--- src/rtl/axil_pkg.sv ---
// Shared AXI4-Lite definitions: response codes and the CPU bridge FSM states.
package axil_pkg;

  typedef enum logic [1:0] {
    OKAY   = 2'b00,
    EXOKAY = 2'b01,
    SLVERR = 2'b10,
    DECERR = 2'b11
  } axil_resp_t;

  typedef enum logic [2:0] {
    ST_IDLE   = 3'd0,
    ST_WRITE  = 3'd1,
    ST_WRESP  = 3'd2,
    ST_READ_A = 3'd3,
    ST_READ_D = 3'd4,
    ST_DONE   = 3'd5
  } cpu_axil_state_t;

endpackage

--- src/rtl/cpu_axil_master.sv ---
// Byte-wide CPU request port to AXI4-Lite master bridge. Each CPU access
// becomes one single-beat AXI-Lite transaction; the requester sees a one-cycle
// o_ack once the AXI response has come back.
module cpu_axil_master
  import axil_pkg::*;
#(
  parameter int ADDR_W = 32
) (
  input  logic              i_clk,
  input  logic              i_reset,
  input  logic              i_req,
  input  logic              i_we,
  input  logic [ADDR_W-1:0] i_addr,
  input  logic [7:0]        i_wdata,
  output logic              o_ack,
  output logic [7:0]        o_rdata,
  output logic              o_err,
  output logic              M_AXIL_AWVALID,
  input  logic              M_AXIL_AWREADY,
  output logic [ADDR_W-1:0] M_AXIL_AWADDR,
  output logic              M_AXIL_WVALID,
  input  logic              M_AXIL_WREADY,
  output logic [31:0]       M_AXIL_WDATA,
  output logic [3:0]        M_AXIL_WSTRB,
  input  logic              M_AXIL_BVALID,
  output logic              M_AXIL_BREADY,
  input  logic [1:0]        M_AXIL_BRESP,
  output logic              M_AXIL_ARVALID,
  input  logic              M_AXIL_ARREADY,
  output logic [ADDR_W-1:0] M_AXIL_ARADDR,
  input  logic              M_AXIL_RVALID,
  output logic              M_AXIL_RREADY,
  input  logic [31:0]       M_AXIL_RDATA,
  input  logic [1:0]        M_AXIL_RRESP
);

  cpu_axil_state_t   state, state_nxt;
  logic [ADDR_W-1:0] addr_q;
  logic [7:0]        wdata_q;
  logic [1:0]        lane_q;
  logic              aw_done, w_done;
  logic              aw_hs, w_hs, ar_hs, b_hs, r_hs;
  logic              capture;

  assign aw_hs   = M_AXIL_AWVALID && M_AXIL_AWREADY;
  assign w_hs    = M_AXIL_WVALID  && M_AXIL_WREADY;
  assign ar_hs   = M_AXIL_ARVALID && M_AXIL_ARREADY;
  assign b_hs    = M_AXIL_BVALID  && M_AXIL_BREADY;
  assign r_hs    = M_AXIL_RVALID  && M_AXIL_RREADY;
  assign capture = (state == ST_IDLE) && i_req;

  // Payloads come straight from the capture registers, so they are stable
  // for as long as the corresponding VALID is held.
  assign M_AXIL_AWADDR = {addr_q[ADDR_W-1:2], 2'b00};
  assign M_AXIL_ARADDR = {addr_q[ADDR_W-1:2], 2'b00};
  assign M_AXIL_WDATA  = {4{wdata_q}};
  assign M_AXIL_WSTRB  = 4'b0001 << lane_q;

  // State register.
  always_ff @(posedge i_clk) begin
    if (i_reset) state <= ST_IDLE;
    else         state <= state_nxt;
  end

  // Next-state decode plus the state-decoded READY and ack outputs.
  always_comb begin
    state_nxt     = state;
    M_AXIL_BREADY = 1'b0;
    M_AXIL_RREADY = 1'b0;
    o_ack         = 1'b0;
    case (state)
      ST_IDLE: begin
        if (i_req) state_nxt = i_we ? ST_WRITE : ST_READ_A;
      end
      ST_WRITE: begin
        // A handshake in this very cycle counts as done.
        if ((aw_done || aw_hs) && (w_done || w_hs)) state_nxt = ST_WRESP;
      end
      ST_WRESP: begin
        M_AXIL_BREADY = 1'b1;
        if (M_AXIL_BVALID) state_nxt = ST_DONE;
      end
      ST_READ_A: begin
        if (ar_hs) state_nxt = ST_READ_D;
      end
      ST_READ_D: begin
        M_AXIL_RREADY = 1'b1;
        if (M_AXIL_RVALID) state_nxt = ST_DONE;
      end
      ST_DONE: begin
        o_ack     = 1'b1;
        state_nxt = ST_IDLE;
      end
      default: state_nxt = ST_IDLE;
    endcase
  end

  // Request capture, registered VALIDs with per-channel done flags, and
  // response capture into o_rdata/o_err.
  always_ff @(posedge i_clk) begin
    if (i_reset) begin
      addr_q         <= '0;
      wdata_q        <= '0;
      lane_q         <= '0;
      M_AXIL_AWVALID <= 1'b0;
      M_AXIL_WVALID  <= 1'b0;
      M_AXIL_ARVALID <= 1'b0;
      aw_done        <= 1'b0;
      w_done         <= 1'b0;
      o_rdata        <= '0;
      o_err          <= 1'b0;
    end else begin
      if (capture) begin
        addr_q         <= i_addr;
        wdata_q        <= i_wdata;
        lane_q         <= i_addr[1:0];
        M_AXIL_AWVALID <= i_we;
        M_AXIL_WVALID  <= i_we;
        M_AXIL_ARVALID <= !i_we;
        aw_done        <= 1'b0;
        w_done         <= 1'b0;
      end
      if (aw_hs) begin
        M_AXIL_AWVALID <= 1'b0;
        aw_done        <= 1'b1;
      end
      if (w_hs) begin
        M_AXIL_WVALID <= 1'b0;
        w_done        <= 1'b1;
      end
      if (ar_hs) M_AXIL_ARVALID <= 1'b0;
      if (b_hs) o_err <= (axil_resp_t'(M_AXIL_BRESP) != OKAY);
      if (r_hs) begin
        o_rdata <= M_AXIL_RDATA[{lane_q, 3'b000} +: 8];
        o_err   <= (axil_resp_t'(M_AXIL_RRESP) != OKAY);
      end
    end
  end

endmodule

--- config.mk ---
export PLATFORM = ihp-sg13g2
export DESIGN_NAME = cpu_axil_master
export DESIGN_NICKNAME = d
export VERILOG_FILES = /design/src/rtl/axil_pkg.sv /design/src/rtl/cpu_axil_master.sv
export SDC_FILE = /design/constraint.sdc
export NUM_CORES = 1
export LEC_CHECK = 0
export BUFFER_PORTS_ARGS = -buffer_cell sg13g2_buf_2
export CORE_MARGIN = 25
export CORE_UTILIZATION = 45
export DETAILED_ROUTE_END_ITERATION = 12
export PLACE_DENSITY_LB_ADDON = 0.08
export SYNTH_ARGS = -nofsm -noshare
export SYNTH_HDL_FRONTEND = slang
export SYNTH_SLANG_ARGS = --single-unit
export TNS_END_PERCENT = 1
--- constraint.sdc ---
create_clock -name i_clk -period 1.5 [get_ports i_clk]
set_input_delay 0.3 -clock i_clk [delete_from_list [all_inputs] [get_ports i_clk]]
set_output_delay 0.3 -clock i_clk [all_outputs]
set_load 0.05 [all_outputs]
==> reports/qor.yml, run 1 <==
drive_gt1_share_pct: 38.8
worstSetupStartpoint: "state[1]"
finalClockSkew_ns: 0.00402
syn2layout_area_growth_pct: 34.6
fp.dieArea_um2: 26400
finish.net_count: 657
final_hold_viol_count: 0
worstPathArrival_ns: 1.08
status: "finished with violations"
first_global_vias: 2953
irDropWorstVdd_uv: 11100
routed_metal3_length_mm: 6.41
finalWeightedCongestion: 0.594
cts-htree-levels: 4
failing_checks: "fanout limit"
grt_antenna_before_repair: 0
cp_cell_sequence: "buf_1, nand2b_1, nor2_2, buf_4"
height_of_the_die_um: 163
detail_route.drc_violations: 0
routed_wl_mm: 14.8
unrepaired_setup_endpoints_after_global_routing: "no"
mostFrequentLayoutCell: "buf_2"
coreArea_um2: 12300
synth_register_bits: 57
num_tap_cells: 0
tightest_slew_ns: 0.285
routed-via-count: 2771
grt_use_total_pct: 7.63
antennaDiodeCount: 0
cpPeakStageDelay_ns: 0.21
final_cycle_share_pct: 92.0
io_buffer_count: 195
worst_ep_required_time_ns: 1.20
pin_count_of_the_biggest_net_entering_global_routing: 17
p_leak_uw: 0.328
cts_hold_fix_bufs: 0
synthesized_area_per_cell_um2: 15.2
crit_path_max_fanout: 7
hold_path_class: "input pin to flop"
synthesized_area_um2: 5700
clk_pin_slew_worst_paths_ns: 0.03
setup.worst_path.class: "flop to output port"
finalSetupViolations: 0
cts_max_path_buffers: 2
yosys_warnings: 1
grt_pass1_wl_mm: 21.7
drt_pass1_iterations: 4
post-route-min-period_ns: 1.38
hpwlAfterDp_mm: 12.8
synth.mux.area_fraction_pct: 5.98
critical_path.slowest_cell: "dfrbpq_1"
final_max_slew_viol_count: 0
detail_route.wl_per_cell_um: 25.7
worstSetupEndpointType: "output port"
startpoint_type_of_the_worst_setup_path: "flop"
synth_xor_xnor_area_share_pct: 0
finalHoldWorstSlack_ns: 0.139
combinational_family_with_the_most_area_after_synthesis: "simple AND/OR/NAND/NOR gates"
worstRegToRegCells: 6
mean_number_of_vias_per_cell: 4.80
fillers: 684
wl_metal4_um: 133
worstReg2RegStart: "state[1]"
fanout_violations: 1
clk_latency_ns: 0.33
most-common-layout-cells: "buf_2, nand2_1, dfrbpq_1, tiehi, a21oi_1"
fin_tns_setup_ns: 0
antenna_left: 0
clkSinkCount: 57
std_cell_rows: 29
rr_endpoint: "o_rdata[7]"
start_util_pct: 46.5
reg2reg_slack_ns: 0.35
p_per_area_nw_per_um2: 788
yosys.area_share.simple_pct: 18.3
ios: 200
die_width_um: 163
syn-instance-count: 376
synth_cell_types: 28
timing.critical_path.to: "M_AXIL_BREADY"
dominant_register_cell_in_the_synthesized_netlist: "dfrbpq_1"
cts_tree: "built"
timing.max_cap.violations: 0
synth-compound-area-share_pct: 10.2
gr-total-overflow: 0
wl_metal2_mm: 8.30
max-slew-margin-rel_pct: 88.6
maxClockFrequency_mhz: 724
detail_route.iter0.violations: 115
ctsRootBufferMaster: "buf_4"
synth_sequential_area_ratio_pct: 49.0
cts_buffers: 17
worst min-delay path by stage:
stage,depth (start not counted),end,from
after floorplan,2,aw_done,aw_done
after global placement,2,o_rdata[2],o_rdata[2]
after detailed placement,2,w_done,w_done
after CTS,3,addr_q[28],i_addr[28]
after global routing,3,wdata_q[4],i_wdata[4]
final,3,addr_q[20],i_addr[20]
state kept, by name, summed over array words and instances, names as in the netlist:
name / cells
M_AXIL_ARVALID: 1
M_AXIL_AWVALID: 1
M_AXIL_WVALID: 1
addr_q: 32
aw_done: 1
o_err: 1
o_rdata: 8
state: 3
w_done: 1
wdata_q: 8
layer usage:
metal | vias to the layer above | GRT usage [%] | share of wire, %
Metal1 | 1525 | - | -
Metal2 | 1226 | 19.7 | 56
Metal3 | 20 | 11.8 | 43
Metal4 | 0 | 0 | 0.90
Metal5 | - | 0 | 0
repair_timing:
item,in CTS,in global routing
endpoints found under the setup margin,0,1
setup buffers,0,0
resized for setup,0,2
hold endpoints to repair,0,0
layout make-up:
class	count	area, um^2	area share [%]
multi-input cells	206	1970	25.7
tie cells	61	443	5.76
clock inverters	7	38.1	0.496
repair buffers	226	2020	26.4
inverters	3	18.1	0.236
clock buffers	17	392	5.10
flip-flops and latches	57	2790	36.4
through the flow:
step | cells | util [%] | area [um^2] | setup slack, ns | power [uW]
after global placement | 553 | 59.1 | 7240 | 0.289 | 4800
after global routing | 577 | 62.6 | 7680 | 0.00310 | 6350
after detailed placement | 553 | 59.1 | 7240 | 0.271 | 4830
after CTS | 577 | 62.6 | 7670 | 0.0324 | 6110
after floorplan | 435 | - | 6130 | 0.289 | 4360
final | 577 | 62.6 | 7680 | 0.120 | 6050
kinds of logic (layout without fill, tap and decap cells):
group	count (synthesis)	in the layout
other	2	61
buffers and inverters	111	253
flip-flops	57	57
AO/OA/AOI/OAI	62	62
multiplexers	10	10
AND/OR/NAND/NOR	134	134
worst max-delay path, delay by kind of cell, from the launching register on:
kind / cells / cell delay, ns
flops: 1 / 0.21
simple gates: 2 / 0.23
buf+inv: 2 / 0.31
cells in the mapped netlist, types with 2 or more instances:
cell type | count | area [um^2]
nand2_1 | 100 | 726
buf_1 | 94 | 682
dfrbpq_1 | 57 | 2790
a21oi_1 | 54 | 490
mux4_1 | 8 | 305
nor2_1 | 8 | 58.1
buf_2 | 7 | 63.5
buf_8 | 7 | 165
and2_1 | 5 | 45.4
nor2b_1 | 5 | 45.4
nor3_1 | 4 | 36.3
nand3_1 | 3 | 27.2
o21ai_1 | 3 | 27.2
a21oi_2 | 2 | 29.0
inv_1 | 2 | 10.9
mux2_1 | 2 | 36.3
nand2_2 | 2 | 21.8
nand2b_1 | 2 | 18.1
nor3_2 | 2 | 32.7
power by group:
part           internal [uW]  switching, uW
Combinational            700           1500
Sequential              2440            150
Clock                    815            451
Total                   3950           2100
No activity file was read; power rests on OpenSTA's default activity.
==> run 2, diff against run 1 <==
Settings changed: MAX_ROUTING_LAYER set to Metal4.
==> run 2 against run 1 <==
Net effect:
- the run still ends with fanout limit unresolved
- global-route usage is 2.9 points higher
- sequential power hardly changed
- critical path depth stayed put
- via count is 0.25% lower
- sequential share of layout area stayed put
- die area stayed put
- cell count stayed put
- largest power group unchanged
- worst setup slack better by 0.0079 ns
- clock-buffer cell count stayed put
- total power hardly changed
==> reports/qor.yml, run 2 (synthesized netlist as in run 1, its figures left out) <==
max-slew-margin-rel_pct: 88.7  # about the same
cts-htree-levels: 4  # unchanged
final_cycle_share_pct: 91.5  # -0.52 points
final_hold_viol_count: 0  # unchanged
gr-total-overflow: 0  # unchanged
final_max_slew_viol_count: 0  # unchanged
failing_checks: "fanout limit"
post-route-min-period_ns: 1.37  # -0.00787 ns
startpoint_type_of_the_worst_setup_path: "flop"
reg2reg_slack_ns: 0.36  # about the same
syn2layout_area_growth_pct: 34.6  # unchanged
hpwlAfterDp_mm: 12.8  # unchanged
postLayoutSetupSlackWorst_ns: 0.128  # +0.00787 ns
finalSetupViolations: 0  # unchanged
cts_hold_fix_bufs: 0  # unchanged
regMostFlops: "addr_q"
grt_pass1_wl_mm: 21.7  # about the same
grt_antenna_before_repair: 0  # unchanged
worstReg2RegStart: "state[0]"
fin_tns_setup_ns: 0  # unchanged
pin_count_of_the_biggest_net_entering_global_routing: 17  # unchanged
cts_tree: "built"
drive_gt1_share_pct: 38.8  # unchanged
cts_buffers: 17  # unchanged
largest_register_ff_count: 32  # unchanged
unrepaired_setup_endpoints_after_global_routing: "no"
irDropWorstVdd_uv: 11100  # -0.32%
drt_pass1_iterations: 4  # unchanged
num_tap_cells: 0  # unchanged
rr_endpoint: "addr_q[1]"
critical_path.slowest_cell: "dfrbpq_1"
routed_wl_mm: 14.9  # +0.32%
reg.largest.list: "addr_q x32, o_rdata x8, wdata_q x8"
std_cell_rows: 29  # unchanged
detail_route.iter0.violations: 109  # -5.2%
worstRegToRegCells: 6  # unchanged
wl_metal2_mm: 8.43  # +1.5%
p_per_area_nw_per_um2: 788  # about the same
detail_route.wl_per_cell_um: 25.8  # +0.32%
postCtsSetupRepairBufs: 0  # unchanged
critical_path_buf_inv_count: 2  # unchanged
die_width_um: 163  # unchanged
timing.critical_path.depth: 4  # unchanged
finish.net_count: 657  # unchanged
clk_latency_ns: 0.33  # about the same
fanout_violations: 1  # unchanged
fp.dieArea_um2: 26400  # unchanged
hold_path_class: "input pin to flop"
place_area_um2: 7240  # unchanged
worst_ep_required_time_ns: 1.20  # about the same
wl_metal4_um: 53  # -60%
mostFrequentLayoutCell: "buf_2"
height_of_the_die_um: 163  # unchanged
postLayoutCellArea_um2: 7680  # unchanged
first_global_vias: 2985  # +1.1%
routed_metal3_length_mm: 6.42  # about the same
routed-via-count: 2764  # -0.25%
p_leak_uw: 0.328  # unchanged
cpPeakStageDelay_ns: 0.21  # about the same
ctsRootBufferMaster: "buf_4"
worstSetupEndpointType: "output port"
clkSinkCount: 57  # unchanged
cpLargestDelayFamily: "buffers and inverters"
tightest_slew_ns: 0.284  # -0.00114 ns
finalWeightedCongestion: 0.747  # +26%
mean_number_of_vias_per_cell: 4.79  # -0.25%
detail_route.drc_violations: 0  # unchanged
setup.worst_path.class: "flop to output port"
coreArea_um2: 12300  # unchanged
status: "finished with violations"
worstPathArrival_ns: 1.07  # about the same
antenna_left: 0  # unchanged
antennaDiodeCount: 0  # unchanged
finalClockSkew_ns: 0.00404  # +0.0000262 ns
timing.hold.worst.start: "i_addr[20]"
grt_use_total_pct: 10.6  # +2.9 points
maxClockFrequency_mhz: 729  # +0.57%
timing.critical_path.to: "M_AXIL_BREADY"
io_buffer_count: 195  # unchanged
clk_pin_slew_worst_paths_ns: 0.03  # about the same
most-common-layout-cells: "buf_2, nand2_1, dfrbpq_1, tiehi, a21oi_1"
dpl_worst_slack_ns: 0.271  # unchanged
cp_cell_sequence: "buf_1, nand2b_1, nor2_2, buf_4"
cts_max_path_buffers: 2  # unchanged
start_util_pct: 46.5  # unchanged
worstSetupStartpoint: "state[1]"
timing.max_cap.violations: 0  # unchanged
ios: 200  # unchanged
post_cts_resize_count: 0  # unchanged
crit_path_max_fanout: 7  # unchanged
-- run 2: cell counts in the layout (fill, tap and decap cells not counted) --
No cell type changed its count.
-- run 2: tightest hold or removal path, delay by kind of cell --
kind / cells / cell delay, ns
buffers and inverters: 1 / 0.06
AOI/OAI and AO/OA: 1 / 0.05
and+or+nand+nor: 1 / 0.03
-- run 2: how the worst min path moves through the flow --
stage,end,slack [ns],cells after the start
floorplan,aw_done,0.28,2
finish,addr_q[20],0.14,3
CTS,addr_q[28],0.13,3
global placement,o_rdata[2],0.29,2
global route,wdata_q[4],0.11,3
detailed placement,w_done,0.29,2
-- run 2: through the flow --
| stage | util (%) | hold slack [ns] | power (uW) | cells |
|---|---|---|---|---|
| floorplan | - | 0.278 | 4360 | 435 |
| global placement | 59.1 | 0.286 | 4800 | 553 |
| detailed placement | 59.1 | 0.288 | 4830 | 553 |
| CTS | 62.6 | 0.125 | 6110 | 577 |
| global route | 62.6 | 0.111 | 6350 | 577 |
| finish | 62.6 | 0.140 | 6050 | 577 |
-- run 2: report_power, final --
part / switching [uW] / internal [uW]
clock network: 447 / 815
logic: 1500 / 700
registers: 150 / 2440
-- run 2: final cells by class --
type,count,area [um^2]
flip-flops and latches,57,2790
repair buffers,226,2020
inverters,3,18.1
clock buffers,17,392
multi-input cells,206,1970
fillers,684,4580
clock inverters,7,38.1
tie cells,61,443
-- run 2: metal layers --
metal / vias up / part of all wire [%] / GRT usage, %
Metal1: 1525 / - / -
Metal2: 1227 / 57 / 19.5
Metal3: 12 / 43 / 11.8
Metal4: 0 / 0.36 / 0
Metal5: - / 0 / -
